## config.mk

```make
export PLATFORM = asap7
export DESIGN_NAME = uart_receiver_flat
export DESIGN_NICKNAME = d
export VERILOG_FILES = /design/src/rtl/uart_receiver_if.sv /design/src/rtl/uart_receiver.sv /design/src/flat_wrapper.sv
export SDC_FILE = /design/constraint.sdc
export NUM_CORES = 1
export LEC_CHECK = 0
export ABC_AREA = 1
export BUFFER_PORTS_ARGS = -buffer_cell BUFx2_ASAP7_75t_R
export CAP_MARGIN = 20
export CORE_ASPECT_RATIO = 0.75
export CORE_MARGIN = 1.5
export CORE_UTILIZATION = 30
export CORNER = BC
export DETAILED_ROUTE_END_ITERATION = 7
export SYNTH_ARGS = -nofsm -noshare
export SYNTH_HDL_FRONTEND = slang
export SYNTH_SLANG_ARGS = --single-unit
```

## constraint.sdc

```tcl
# times in ps, capacitances in fF
create_clock -name clk -period 190 [get_ports clk]
set_input_delay 0 -clock clk [delete_from_list [all_inputs] [get_ports clk]]
set_output_delay 0 -clock clk [all_outputs]
set_load 2 [all_outputs]
```

## src/rtl/uart_receiver_if.sv

```systemverilog
// Serial line in, received byte and status pulses out, for the 8N1 UART receiver.
interface uart_receiver_if;
    logic       rx_in;
    logic [7:0] d_out;
    logic       rx_valid;
    logic       frame_err;
    logic       rx_busy;

    modport master (output rx_in, input d_out, input rx_valid, input frame_err, input rx_busy);
    modport slave  (input rx_in, output d_out, output rx_valid, output frame_err, output rx_busy);
endinterface

```

## src/rtl/uart_receiver.sv

```systemverilog
// 8N1 UART receiver: mid-bit sampling, start-glitch rejection, framing-error flag.
module uart_receiver #(
    parameter int CLKS_PER_BIT = 868
) (
    input  logic          clk,
    input  logic          reset,
    uart_receiver_if.slave bus
);
    localparam int HALF_BIT = CLKS_PER_BIT / 2;
    localparam int CW       = $clog2(CLKS_PER_BIT);
    localparam logic [CW-1:0] BIT_END  = CW'(CLKS_PER_BIT - 1);
    localparam logic [CW-1:0] HALF_END = CW'(HALF_BIT - 1);
    localparam logic [CW-1:0] CNT_ONE  = CW'(1);

    typedef enum logic [2:0] {IDLE, START, DATA, STOP, WAIT_IDLE} state_e;

    state_e        state_q, state_d;
    logic          sync_q, rx_s_q;
    logic [CW-1:0] cnt_q, cnt_d;
    logic [2:0]    idx_q, idx_d;
    logic [7:0]    shift_q, shift_d;
    logic [7:0]    dout_q, dout_d;
    logic          valid_q, valid_d;
    logic          err_q, err_d;
    logic          busy_q;

    // State, counters, synchronizer and registered outputs
    always_ff @(posedge clk) begin
        if (reset) begin
            sync_q  <= 1'b1;
            rx_s_q  <= 1'b1;
            state_q <= IDLE;
            cnt_q   <= {CW{1'b0}};
            idx_q   <= 3'd0;
            shift_q <= 8'h00;
            dout_q  <= 8'h00;
            valid_q <= 1'b0;
            err_q   <= 1'b0;
            busy_q  <= 1'b0;
        end else begin
            sync_q  <= bus.rx_in;
            rx_s_q  <= sync_q;
            state_q <= state_d;
            cnt_q   <= cnt_d;
            idx_q   <= idx_d;
            shift_q <= shift_d;
            dout_q  <= dout_d;
            valid_q <= valid_d;
            err_q   <= err_d;
            busy_q  <= (state_q != IDLE);
        end
    end

    // Next-state, bit timing and byte assembly
    always_comb begin
        state_d = state_q;
        cnt_d   = cnt_q;
        idx_d   = idx_q;
        shift_d = shift_q;
        dout_d  = dout_q;
        valid_d = 1'b0;
        err_d   = 1'b0;
        case (state_q)
            IDLE: begin
                if (!rx_s_q) begin
                    state_d = START;
                    cnt_d   = {CW{1'b0}};
                end else begin
                    state_d = IDLE;
                end
            end
            START: begin
                if (cnt_q == HALF_END) begin
                    if (!rx_s_q) begin
                        state_d = DATA;
                        cnt_d   = {CW{1'b0}};
                        idx_d   = 3'd0;
                    end else begin
                        state_d = IDLE;
                    end
                end else begin
                    cnt_d = cnt_q + CNT_ONE;
                end
            end
            DATA: begin
                if (cnt_q == BIT_END) begin
                    shift_d[idx_q] = rx_s_q;
                    cnt_d          = {CW{1'b0}};
                    if (idx_q == 3'd7) begin
                        idx_d   = 3'd0;
                        state_d = STOP;
                    end else begin
                        idx_d = idx_q + 3'd1;
                    end
                end else begin
                    cnt_d = cnt_q + CNT_ONE;
                end
            end
            STOP: begin
                // Leave at mid-stop-bit so a following start edge is not missed
                if (cnt_q == BIT_END) begin
                    cnt_d = {CW{1'b0}};
                    if (rx_s_q) begin
                        dout_d  = shift_q;
                        valid_d = 1'b1;
                        state_d = IDLE;
                    end else begin
                        err_d   = 1'b1;
                        state_d = WAIT_IDLE;
                    end
                end else begin
                    cnt_d = cnt_q + CNT_ONE;
                end
            end
            WAIT_IDLE: begin
                if (rx_s_q) begin
                    state_d = IDLE;
                end else begin
                    state_d = WAIT_IDLE;
                end
            end
            default: begin
                state_d = IDLE;
            end
        endcase
    end

    assign bus.d_out     = dout_q;
    assign bus.rx_valid  = valid_q;
    assign bus.frame_err = err_q;
    assign bus.rx_busy   = busy_q;
endmodule

```

## src/flat_wrapper.sv

```systemverilog
// flat-port wrapper written by rule: the top's interface ports become plain ports
module uart_receiver_flat 
#(
    parameter int CLKS_PER_BIT = 868
)
  (clk, reset, bus_rx_in, bus_d_out, bus_rx_valid, bus_frame_err, bus_rx_busy);
  uart_receiver_if bus_i ();
  input  logic clk;
  input  logic reset;
  input wire logic [$bits(bus_i.rx_in)-1:0] bus_rx_in;
  output wire logic [$bits(bus_i.d_out)-1:0] bus_d_out;
  output wire logic [$bits(bus_i.rx_valid)-1:0] bus_rx_valid;
  output wire logic [$bits(bus_i.frame_err)-1:0] bus_frame_err;
  output wire logic [$bits(bus_i.rx_busy)-1:0] bus_rx_busy;
  assign bus_i.rx_in = bus_rx_in;
  assign bus_d_out = bus_i.d_out;
  assign bus_rx_valid = bus_i.rx_valid;
  assign bus_frame_err = bus_i.frame_err;
  assign bus_rx_busy = bus_i.rx_busy;
  uart_receiver #(.CLKS_PER_BIT(CLKS_PER_BIT)) u_core (.clk(clk), .reset(reset), .bus(bus_i));
endmodule
```

==> results of run 1 <==
[worst max-delay path, delay by kind of cell, from the launching register on]
kind | cells | cell delay (ps)
buffers and inverters | 1 | 23
AO/OA/AOI/OAI | 2 | 19
AND/OR/NAND/NOR | 4 | 70
flip-flops | 1 | 54
[layer usage]
layer	share of wire (%)	wire length, um	vias up	track usage, %
M7	0	0	-	0
M6	0	0	0	0
M4	6.6	41	12	1.15
M1	-	-	1022	-
M3	43	264	77	7.37
M2	49	301	1261	10.8
M5	1.6	10	0	1.06
[layout make-up]
| cell class | instances | area, sq um | share of cell area, % |
|---|---|---|---|
| Timing Repair Buffer | 44 | 3.78 | 9.20 |
| Sequential cell | 37 | 10.8 | 26.4 |
| Clock buffer | 7 | 0.700 | 1.71 |
| Clock inverter | 1 | 0.0729 | 0.178 |
| Inverter | 50 | 2.26 | 5.51 |
| Tap cell | 68 | 1.98 | 4.83 |
| Multi-Input combinational cell | 198 | 21.4 | 52.2 |
[power by group through the flow]
stage	Sequential (uW)	Clock, uW	Combinational (uW)
after floorplan	367	0	368
after global routing	358	203	473
final	357	188	451
after CTS	358	192	451
after global placement	369	0	448
after detailed placement	369	0	448
[state kept, by name, indices dropped and copies added (netlist names)]
register              count
u_core.state_q            3
u_core.bus.d_out          8
u_core.bus.rx_valid       1
u_core.bus.frame_err      1
u_core.shift_q            8
u_core.rx_s_q             1
u_core.sync_q             1
u_core.cnt_q             10
u_core.bus.rx_busy        1
u_core.idx_q              3
[placed cells by master (no fill, tap or decap)]
master    instances
AND2x2           14
AND3x1            8
AND3x4            1
AND4x1            4
AO21x1            9
AOI21x1          34
AOI22x1           1
BUFx2            18
BUFx3            24
BUFx4             5
BUFx4f            1
BUFx6f            3
DFFHQNx1         35
DFFHQNx2          2
INVx1            47
INVx2             1
INVx3             3
NAND2x1          41
NAND2x2           2
NAND3x1          16
NOR2x1           26
NOR2x2            3
NOR3x1            4
NOR3x2            1
OA211x2           1
OA21x2            4
OAI21x1          26
OR2x2             1
OR4x1             1
XOR2x2            1
[repair_timing]
action | 4_1_cts | 5_1_grt
hold buffers | 4 | 0
resized for setup | 0 | 2
setup endpoints to repair | 0 | 10
endpoints found under the hold margin | 14 | 0
setup buffers | 0 | 1
[worst max path at each step]
stage          slack [ps]                                to
6_report                7  u_core.bus.d_out[3]$_SDFFE_PP0P_
5_1_grt               0.8      u_core.cnt_q[6]$_SDFFE_PP0P_
4_1_cts                 4  u_core.bus.d_out[6]$_SDFFE_PP0P_
3_5_place_dp            8      u_core.cnt_q[5]$_SDFFE_PP0P_
3_3_place_gp            8  u_core.bus.d_out[0]$_SDFFE_PP0P_
2_1_floorplan           2  u_core.bus.d_out[1]$_SDFFE_PP0P_
[per-stage QoR]
| step | cells | hold slack [ps] | total power (uW) | util (%) | worst slack, ps |
|---|---|---|---|---|---|
| 3_3_place_gp | 392 | 16.2 | 816 | 34.7 | 8.22 |
| 4_1_cts | 404 | 5.79 | 1000 | 35.6 | 4.44 |
| 2_1_floorplan | 298 | 4.55 | 735 | - | 1.92 |
| 3_5_place_dp | 392 | 16.2 | 817 | 34.7 | 7.76 |
| 5_1_grt | 405 | 4.49 | 1030 | 35.7 | 0.776 |
| 6_report | 405 | 5.92 | 996 | 35.7 | 7.47 |
[cells by family (layout without fill, tap and decap cells)]
kind of cell           count (synthesis)  in the layout  share of synthesized area, %
AO/OA/AOI/OAI                         75             75                          23.7
XOR/XNOR                               1              1                         0.450
flip-flops                            37             37                          30.3
AND/OR/NAND/NOR                      122            122                          35.9
buffers and inverters                 63            102                          9.65
==> qor.yml, run 1 <==
status: "completed"
start_kind: "flip-flop"
post_drt_via_cell_ratio: 5.86
antenna_left: 0
drt_wl_total_um: 619
cts_max_level: 2
syn_to_final_growth_pct: 15.1
min_period_ps: 183
fin_nets: 339
dpl-instance-area_sq_um: 39.9
syn_avg_cell_area_sq_um: 0.120
first_pass_iters: 4
synth_most_common_cell: "INVx1"
cts_tree: "done"
setup_viol: 0
path_cells: "AND2x2 > NAND2x1 > NOR3x2 > NAND2x2 > BUFx3 > OAI21x1 > AOI21x1"
p_clk_share_pct: 18.9
syn-instance-count: 298
vias: 2372
clkLatencyLatePin_ps: 42
p_int_uw: 593
drc: 0
min_to: "u_core.sync_q$_SDFF_PP1_"
critPathSlowestCell: "DFFHQNx2"
synth-seq-area-share_pct: 30.3
holdPathStages: 5
rows: 34
sw_frac_of_total_pct: 40.5
cts.sinks: 37
hold_viol: 0
pwr_density_cell_nw_per_um2: 24300
clk_pin_slew_ps: 18
hold_class: "input pin to flip-flop"
startpoint: "u_core.cnt_q[4]$_SDFFE_PP0P_"
ff2ff_setup_slack_ps: 7
rsz0062_at_grt: "no"
gp_routability_congestion: 0.542
slew_viol_final: 0
die_width_um: 15.6
worstMarginPinSlew_ps: 94.4
relSlewSlack_pct: 70.5
critPathRequiredTime_ps: 220
yosys-top-cells-area: "DFFHQNx1 30%, AOI21x1 11%, NAND2x1 10%, OAI21x1 8.5%, NAND3x1 7.2%"
critPathKind: "flip-flop to flip-flop"
combinationalPowerShare_pct: 45.3
min_from: "bus_rx_in"
ir_drop_mv: 5.97
async_flop_share_pct: 0
max_freq_mhz: 5480
synth_top_area_share_pct: 30.3
cts_buffers: 5
worst_setup_path_end_kind: "flip-flop"
grt_pass1_wl_um: 1050
io_pins: 14
ys_top_cells_by_count: "47 x INVx1, 41 x NAND2x1, 37 x DFFHQNx1, 34 x AOI21x1"
portBuffers: 13
cts.path.max_buffers: 2
grt_max_degree: 26
die_y_um: 12.4
syn-cell-area_sq_um: 35.7
max_stage_delay_ps: 54
fin_setup_tns_ps: 0
grt_pass1_vias: 2229
cts-root-buf: "BUFx4"
dp_hpwl_um: 495
wire_per_inst_um: 1.53
diodes: 0
yosys_warnings: 1
power.leakage_uw: 0.0263
final_area_sq_um: 41.0
rr_startpoint: "u_core.cnt_q[4]$_SDFFE_PP0P_"
synth_nets: 301
start_util_pct: 31.0
track_usage_pct: 4.19
r2r_cells: 7
clock_skew_ps: 3.09
drtIter0Drc: 31
drv_cap: 0
dieArea_sq_um: 194
synth_top_area_cell: "DFFHQNx1"
fillers: 547
synth_seq_cells: 37
core_area_sq_um: 115
cp.arrival_ps: 213
synthFlopType: "DFFHQNx1"
switchingPower_uw: 404
period_share_pct: 96.1
drive_above_1_share_pct: 25.2
seqPwrFrac_pct: 35.9
overflow: 0
reg2reg_to: "u_core.bus.d_out[3]$_SDFFE_PP0P_"
synth_cell_types: 28
cp_max_fo: 8
Note: power is estimated with default switching activity, not from simulation.
==> inputs of run 2 (changes only) <==
--- a/config.mk
+++ b/config.mk
@@ -5,7 +5,6 @@
 export SDC_FILE = /design/constraint.sdc
 export NUM_CORES = 1
 export LEC_CHECK = 0
-export ABC_AREA = 1
 export BUFFER_PORTS_ARGS = -buffer_cell BUFx2_ASAP7_75t_R
 export CAP_MARGIN = 20
 export CORE_ASPECT_RATIO = 0.75
==> run 2 against run 1 <==
The run now ends with setup timing unresolved; non-clock buffer count up 18; count of clock-buffer cells in the layout down 1; final area shrank 12%.
==> qor.yml, run 2 <==
status: "complete, but fails checks"
violations: "setup timing"
synth_top_area_share_pct: 38.0
syn_avg_cell_area_sq_um: 0.123
pwr_density_cell_nw_per_um2: 26000
grt_max_degree: 21
cts-root-buf: "BUFx4"
yosys-top-cells-area: "DFFHQNx1 38%, NAND2x1 7.1%, OA211x2 6.6%, AO21x1 4.3%, INVx1 4.3%"
cts_max_level: 2
die_y_um: 11.4
start_kind: "flip-flop"
post_drt_via_cell_ratio: 6.24
sw_frac_of_total_pct: 32.4
cts_buffers: 5
async_flop_share_pct: 0
critPathRequiredTime_ps: 221
synth-xor-area-share_pct: 0
antenna_left: 0
synth_top_area_cell: "DFFHQNx1"
io_pins: 14
min_from: "bus_rx_in"
drt_wl_total_um: 556
dp_hpwl_um: 402
relSlewSlack_pct: 84.8
portBuffers: 13
p_int_uw: 637
drive_above_1_share_pct: 44.3
dieArea_sq_um: 163
worst_slack_ps: -6.96
diodes: 0
cts.path.max_buffers: 2
rr_startpoint: "u_core.cnt_q[1]$_SDFFE_PP0P_"
drtIter0Drc: 58
synth-seq-area-share_pct: 38.0
switchingPower_uw: 305
combinationalPowerShare_pct: 36.8
setup_viol: 12
synth_nets: 234
critPathKind: "flip-flop to flip-flop"
die_width_um: 14.2
synthSimpleGateAreaFrac_pct: 31.6
min_period_ps: 197
grt_pass1_vias: 1920
overflow: 0
worstMarginPinSlew_ps: 48.6
power.leakage_uw: 0.0261
reg2reg_to: "u_core.cnt_q[9]$_SDFFE_PP0P_"
synth_comb_area_leader: "simple AND/OR/NAND/NOR gates"
max_freq_mhz: 5080
vias: 2179
finish.utilization_pct: 40.0
rsz0062_at_grt: "yes"
detailroute.wirelength.m3_um: 232
layout_common_cells: "41 x BUFx3, 37 x DFFHQNx1, 27 x INVx1, 23 x NAND2x1, 18 x BUFx2"
grt_pass1_wl_um: 849
cp.arrival_ps: 228
dr_wl_m4_um: 40
largest_reg_flops: 10
hold_class: "input pin to flip-flop"
period_share_pct: 104
wire_per_inst_um: 1.59
cts_tree: "done"
first_pass_iters: 3
clkLatencyLatePin_ps: 42
holdPathStages: 5
ir_drop_mv: 9.19
track_usage_pct: 3.96
yosys_warnings: 1
m2_length_um: 274
worst_setup_path_end_kind: "flip-flop"
drv_cap: 0
yosys.area_share.adder_pct: 0
top_register: "u_core.cnt_q"
synth_most_common_cell: "DFFHQNx1"
synth_compound_area_share_pct: 22.2
dpl-instance-area_sq_um: 33.5
fillers: 446
synth_seq_cells: 37
synth_cell_types: 30
seqPwrFrac_pct: 36.3
core_area_sq_um: 90.5
clk_pin_slew_ps: 18
syn_to_final_growth_pct: 27.5
drc: 0
slew_viol_final: 0
fin_nets: 291
preCtsSetupSlack_ps: -7.07
ys_top_cells_by_count: "37 x DFFHQNx1, 28 x INVx1, 23 x NAND2x1, 16 x OA211x2"
fin_setup_tns_ps: -47.2
min_to: "u_core.sync_q$_SDFF_PP1_"
syn-cell-area_sq_um: 28.4
start_util_pct: 31.4
syn-instance-count: 231
cp_max_fo: 5
final_area_sq_um: 36.2
hold_viol: 0
rows: 30
total_power_uw: 942
synthFlopType: "DFFHQNx1"
cts.sinks: 37
final_common_cell: "BUFx3"
r2r_cells: 5
clock_skew_ps: 2.48
ff2ff_setup_slack_ps: -7
gp_routability_congestion: 0.522
p_clk_share_pct: 26.9
run 2: changes by cell type after synthesis, sizes merged, moves of 15 or more:
cell,change
NAND2,-20
NAND3,-15
AOI21,-24
NOR2,-15
INV,-22
OAI21,-24
OA211,+15
run 2: area by class of cell:
| type | count | area [sq um] | share of cell area [%] |
|---|---|---|---|
| multi-input cells | 154 | 16.0 | 44.1 |
| flip-flops and latches | 37 | 10.8 | 29.8 |
| repair buffers | 62 | 5.34 | 14.7 |
| well taps | 60 | 1.75 | 4.83 |
| inverters | 28 | 1.24 | 3.42 |
| clock buffers | 6 | 0.948 | 2.62 |
| clock inverters | 2 | 0.175 | 0.483 |
run 2: power groups by stage:
stage / clock network [uW] / registers (uW) / logic (uW)
global placement: 0 / 354 / 331
floorplan: 0 / 350 / 244
finish: 254 / 342 / 346
CTS: 258 / 342 / 337
global route: 266 / 343 / 359
detailed placement: 0 / 354 / 329
run 2: how the worst max path moves through the flow:
stage	slack, ps	startpoint	cells after the start	end
floorplan	-18	u_core.cnt_q[2]$_SDFFE_PP0P_	5	u_core.cnt_q[9]$_SDFFE_PP0P_
global placement	-5	u_core.cnt_q[1]$_SDFFE_PP0P_	5	u_core.cnt_q[9]$_SDFFE_PP0P_
detailed placement	-7	u_core.cnt_q[1]$_SDFFE_PP0P_	5	u_core.cnt_q[9]$_SDFFE_PP0P_
CTS	-6	u_core.cnt_q[3]$_SDFFE_PP0P_	5	u_core.cnt_q[9]$_SDFFE_PP0P_
global route	-12	u_core.cnt_q[1]$_SDFFE_PP0P_	5	u_core.cnt_q[9]$_SDFFE_PP0P_
finish	-7	u_core.cnt_q[1]$_SDFFE_PP0P_	5	u_core.cnt_q[9]$_SDFFE_PP0P_
run 2: kinds of logic after synthesis:
family | Yosys count
AND/OR/NAND/NOR | 96
AO/OA/AOI/OAI | 57
buffers and inverters | 41
flip-flops | 37
run 2: worst max-delay path, stage by stage, from the launching register on:
cell and delay, ps:
DFFHQNx1 47, OR4x2 34, OR4x2 34, OR5x1 31
AO222x2 31, AOI21x1 9
run 2: timing repair:
action                                  in CTS  in global routing
gates cloned                                 0                  3
setup buffers                                1                  5
hold buffers                                 5                  0
endpoints found under the setup margin      13                 15
gates resized for setup                      1                  7
pin swaps                                    0                 10
hold endpoints to repair                     8                  0
run 2: metrics by stage:
stage | hold WS, ps | instances
global placement | 16.1 | 327
finish | 5.71 | 349
detailed placement | 16.3 | 327
global route | 5.80 | 349
CTS | 4.86 | 341
floorplan | 4.55 | 231
run 2: routing by layer:
layer	global-route usage (%)	share of wire, %	vias up
M1	-	-	917
M2	10.8	49	1152
M3	6.57	42	106
M4	0.990	7.2	4
M5	1.12	1.6	0
M6	0	0	0
M7	0	0	-
==> inputs of run 3 (changes only) <==
--- a/config.mk
+++ b/config.mk
@@ -9,9 +9,10 @@
 export CAP_MARGIN = 20
 export CORE_ASPECT_RATIO = 0.75
 export CORE_MARGIN = 1.5
-export CORE_UTILIZATION = 30
+export CORE_UTILIZATION = 49
 export CORNER = BC
 export DETAILED_ROUTE_END_ITERATION = 7
+export PLACE_DENSITY = 0.69
 export SYNTH_ARGS = -nofsm -noshare
 export SYNTH_HDL_FRONTEND = slang
 export SYNTH_SLANG_ARGS = --single-unit
==> constraint.sdc (replaced) <==
# times in ps, capacitances in fF
create_clock -name clk -period 230 [get_ports clk]
set_input_delay 0 -clock clk [delete_from_list [all_inputs] [get_ports clk]]
set_output_delay 0 -clock clk [all_outputs]
set_load 2 [all_outputs]
==> run 3 against run 2 <==
The run now ends clean; worst hold slack worse by 5.7 ps; final cell count is 15% lower; total power shrank 21%; utilization up 19 points; register-to-register slack better by 20 ps; worst setup slack better by 20 ps; sequential share of layout area increased by 3.9 points; die area fell by 30%; fmax shrank 9.2%; final area fell by 12%.
==> qor.yml, run 3 (same netlist as run 2, synthesis figures left out) <==
wire_per_inst_um: 1.68
cts_tree: "done"
clk_pin_slew_ps: 29
fin_nets: 254
total_power_uw: 746
clkLatencyLatePin_ps: 41
ir_drop_mv: 11.9
cpMostUsedCell: "OR4x2"
register_area_sq_um: 10.8
hold_viol: 0
slew_viol_final: 0
min_period_ps: 217
antenna_left: 0
cts.path.max_buffers: 2
path_cells: "OR4x2 > OR4x2 > OR5x1 > AO222x2 > AOI21x1"
cp.arrival_ps: 247
io_pins: 14
layout_common_cells: "37 x DFFHQNx1, 28 x INVx1, 23 x NAND2x1, 22 x BUFx2, 16 x OA211x2"
multi_input_area_sq_um: 15.3
drive_above_1_share_pct: 33.3
grt_pass1_vias: 1743
start_util_pct: 52.3
dp_hpwl_um: 361
start_kind: "flip-flop"
cp_max_fo: 7
portBuffers: 13
final_common_cell: "DFFHQNx1"
postCtsSetupRepairBufs: 0
drc: 0
cts_buffers: 5
gp_routability_congestion: 0.515
max_freq_mhz: 4610
max_stage_delay_ps: 53
syn_to_final_growth_pct: 12.6
track_usage_pct: 5.63
dpl-instance-area_sq_um: 30.4
drtIter0Drc: 51
final_area_sq_um: 32.0
largest_reg_flops: 10
post_drt_via_cell_ratio: 6.96
first_pass_iters: 3
grt_max_degree: 21
critPathRequiredTime_ps: 260
relSlewSlack_pct: 70.0
pwr_density_cell_nw_per_um2: 23300
rows: 23
drv_cap: 0
hold_class: "input pin to flip-flop"
cts_max_level: 2
period_share_pct: 94.3
diodes: 0
vias: 2075
clock_skew_ps: 4.46
fillers: 279
worstMarginPinSlew_ps: 96.1
fin_setup_tns_ps: 0
top_register: "u_core.cnt_q"
drt_wl_total_um: 502
status: "completed"
critPathSlowestCell: "DFFHQNx1"
setup_viol: 0
core_area_sq_um: 54.3
overflow: 0
dieArea_sq_um: 113
power.leakage_uw: 0.0211
grt_pass1_wl_um: 808
critPathKind: "flip-flop to flip-flop"
die_y_um: 9.59
die_width_um: 11.8
worst_setup_path_end_kind: "flip-flop"
rsz0062_at_grt: "no"
cts-root-buf: "BUFx2"
cts.sinks: 37
## run 3: cell types whose count changed in the layout (fill, tap and decap cells not counted), sizes merged
cell / change
NAND3: -1
INV: -2
BUF: -34
## run 3: area by class of cell
type,count,share of cell area [%]
timing repair buffer,26,6.52
clock buffer,8,3.97
inverter,28,3.83
sequential,37,33.7
multi-input combinational,153,47.8
tap,46,4.19
## run 3: worst paths after layout
kind	slack, ps	from	cells after the start	endpoint
worst max register to register	13	u_core.cnt_q[2]$_SDFFE_PP0P_	5	u_core.cnt_q[9]$_SDFFE_PP0P_
worst max-delay path	13	u_core.cnt_q[2]$_SDFFE_PP0P_	5	u_core.cnt_q[9]$_SDFFE_PP0P_
worst min-delay path	0.04	reset	4	u_core.cnt_q[9]$_SDFFE_PP0P_
worst min register to register	31	u_core.sync_q$_SDFF_PP1_	1	u_core.rx_s_q$_SDFF_PP1_
## run 3: metal layers
metal,global-route usage [%],wire length [um],up-vias
M1,-,-,842
M4,1.89,55,14
M5,1.92,11,0
M7,0,0,-
M3,9.13,206,120
M6,0,0,0
M2,14.7,228,1099
## run 3: where the power goes
group / switching [uW] / internal [uW] / leakage (uW)
sequential: 20.0 / 268 / 0.00603
combinational: 123 / 99.0 / 0.0140
clock: 89.6 / 146 / 0.00113
## run 3: stage by stage
stage | util [%] | setup slack [ps] | hold WS [ps] | instances
CTS | 58.9 | 13.3 | 0.989 | 298
detailed placement | 56.0 | 17.3 | 16.1 | 286
global placement | 56.0 | 17.1 | 16.0 | 286
floorplan | - | 14.1 | 4.55 | 231
finish | 58.9 | 13.0 | 0.0358 | 298
global route | 58.9 | 9.15 | 1.23 | 298
## run 3: timing repair
| action | in CTS | in global routing |
|---|---|---|
| gates resized for setup | 0 | 0 |
| hold buffers | 4 | 0 |
| hold endpoints to repair | 7 | 0 |
## run 3: critical path: cells and delay by family (launching register included)
family	cells	cell delay [ps]
AO/OA/AOI/OAI	2	40
AND/OR/NAND/NOR	3	113
flip-flops	1	53
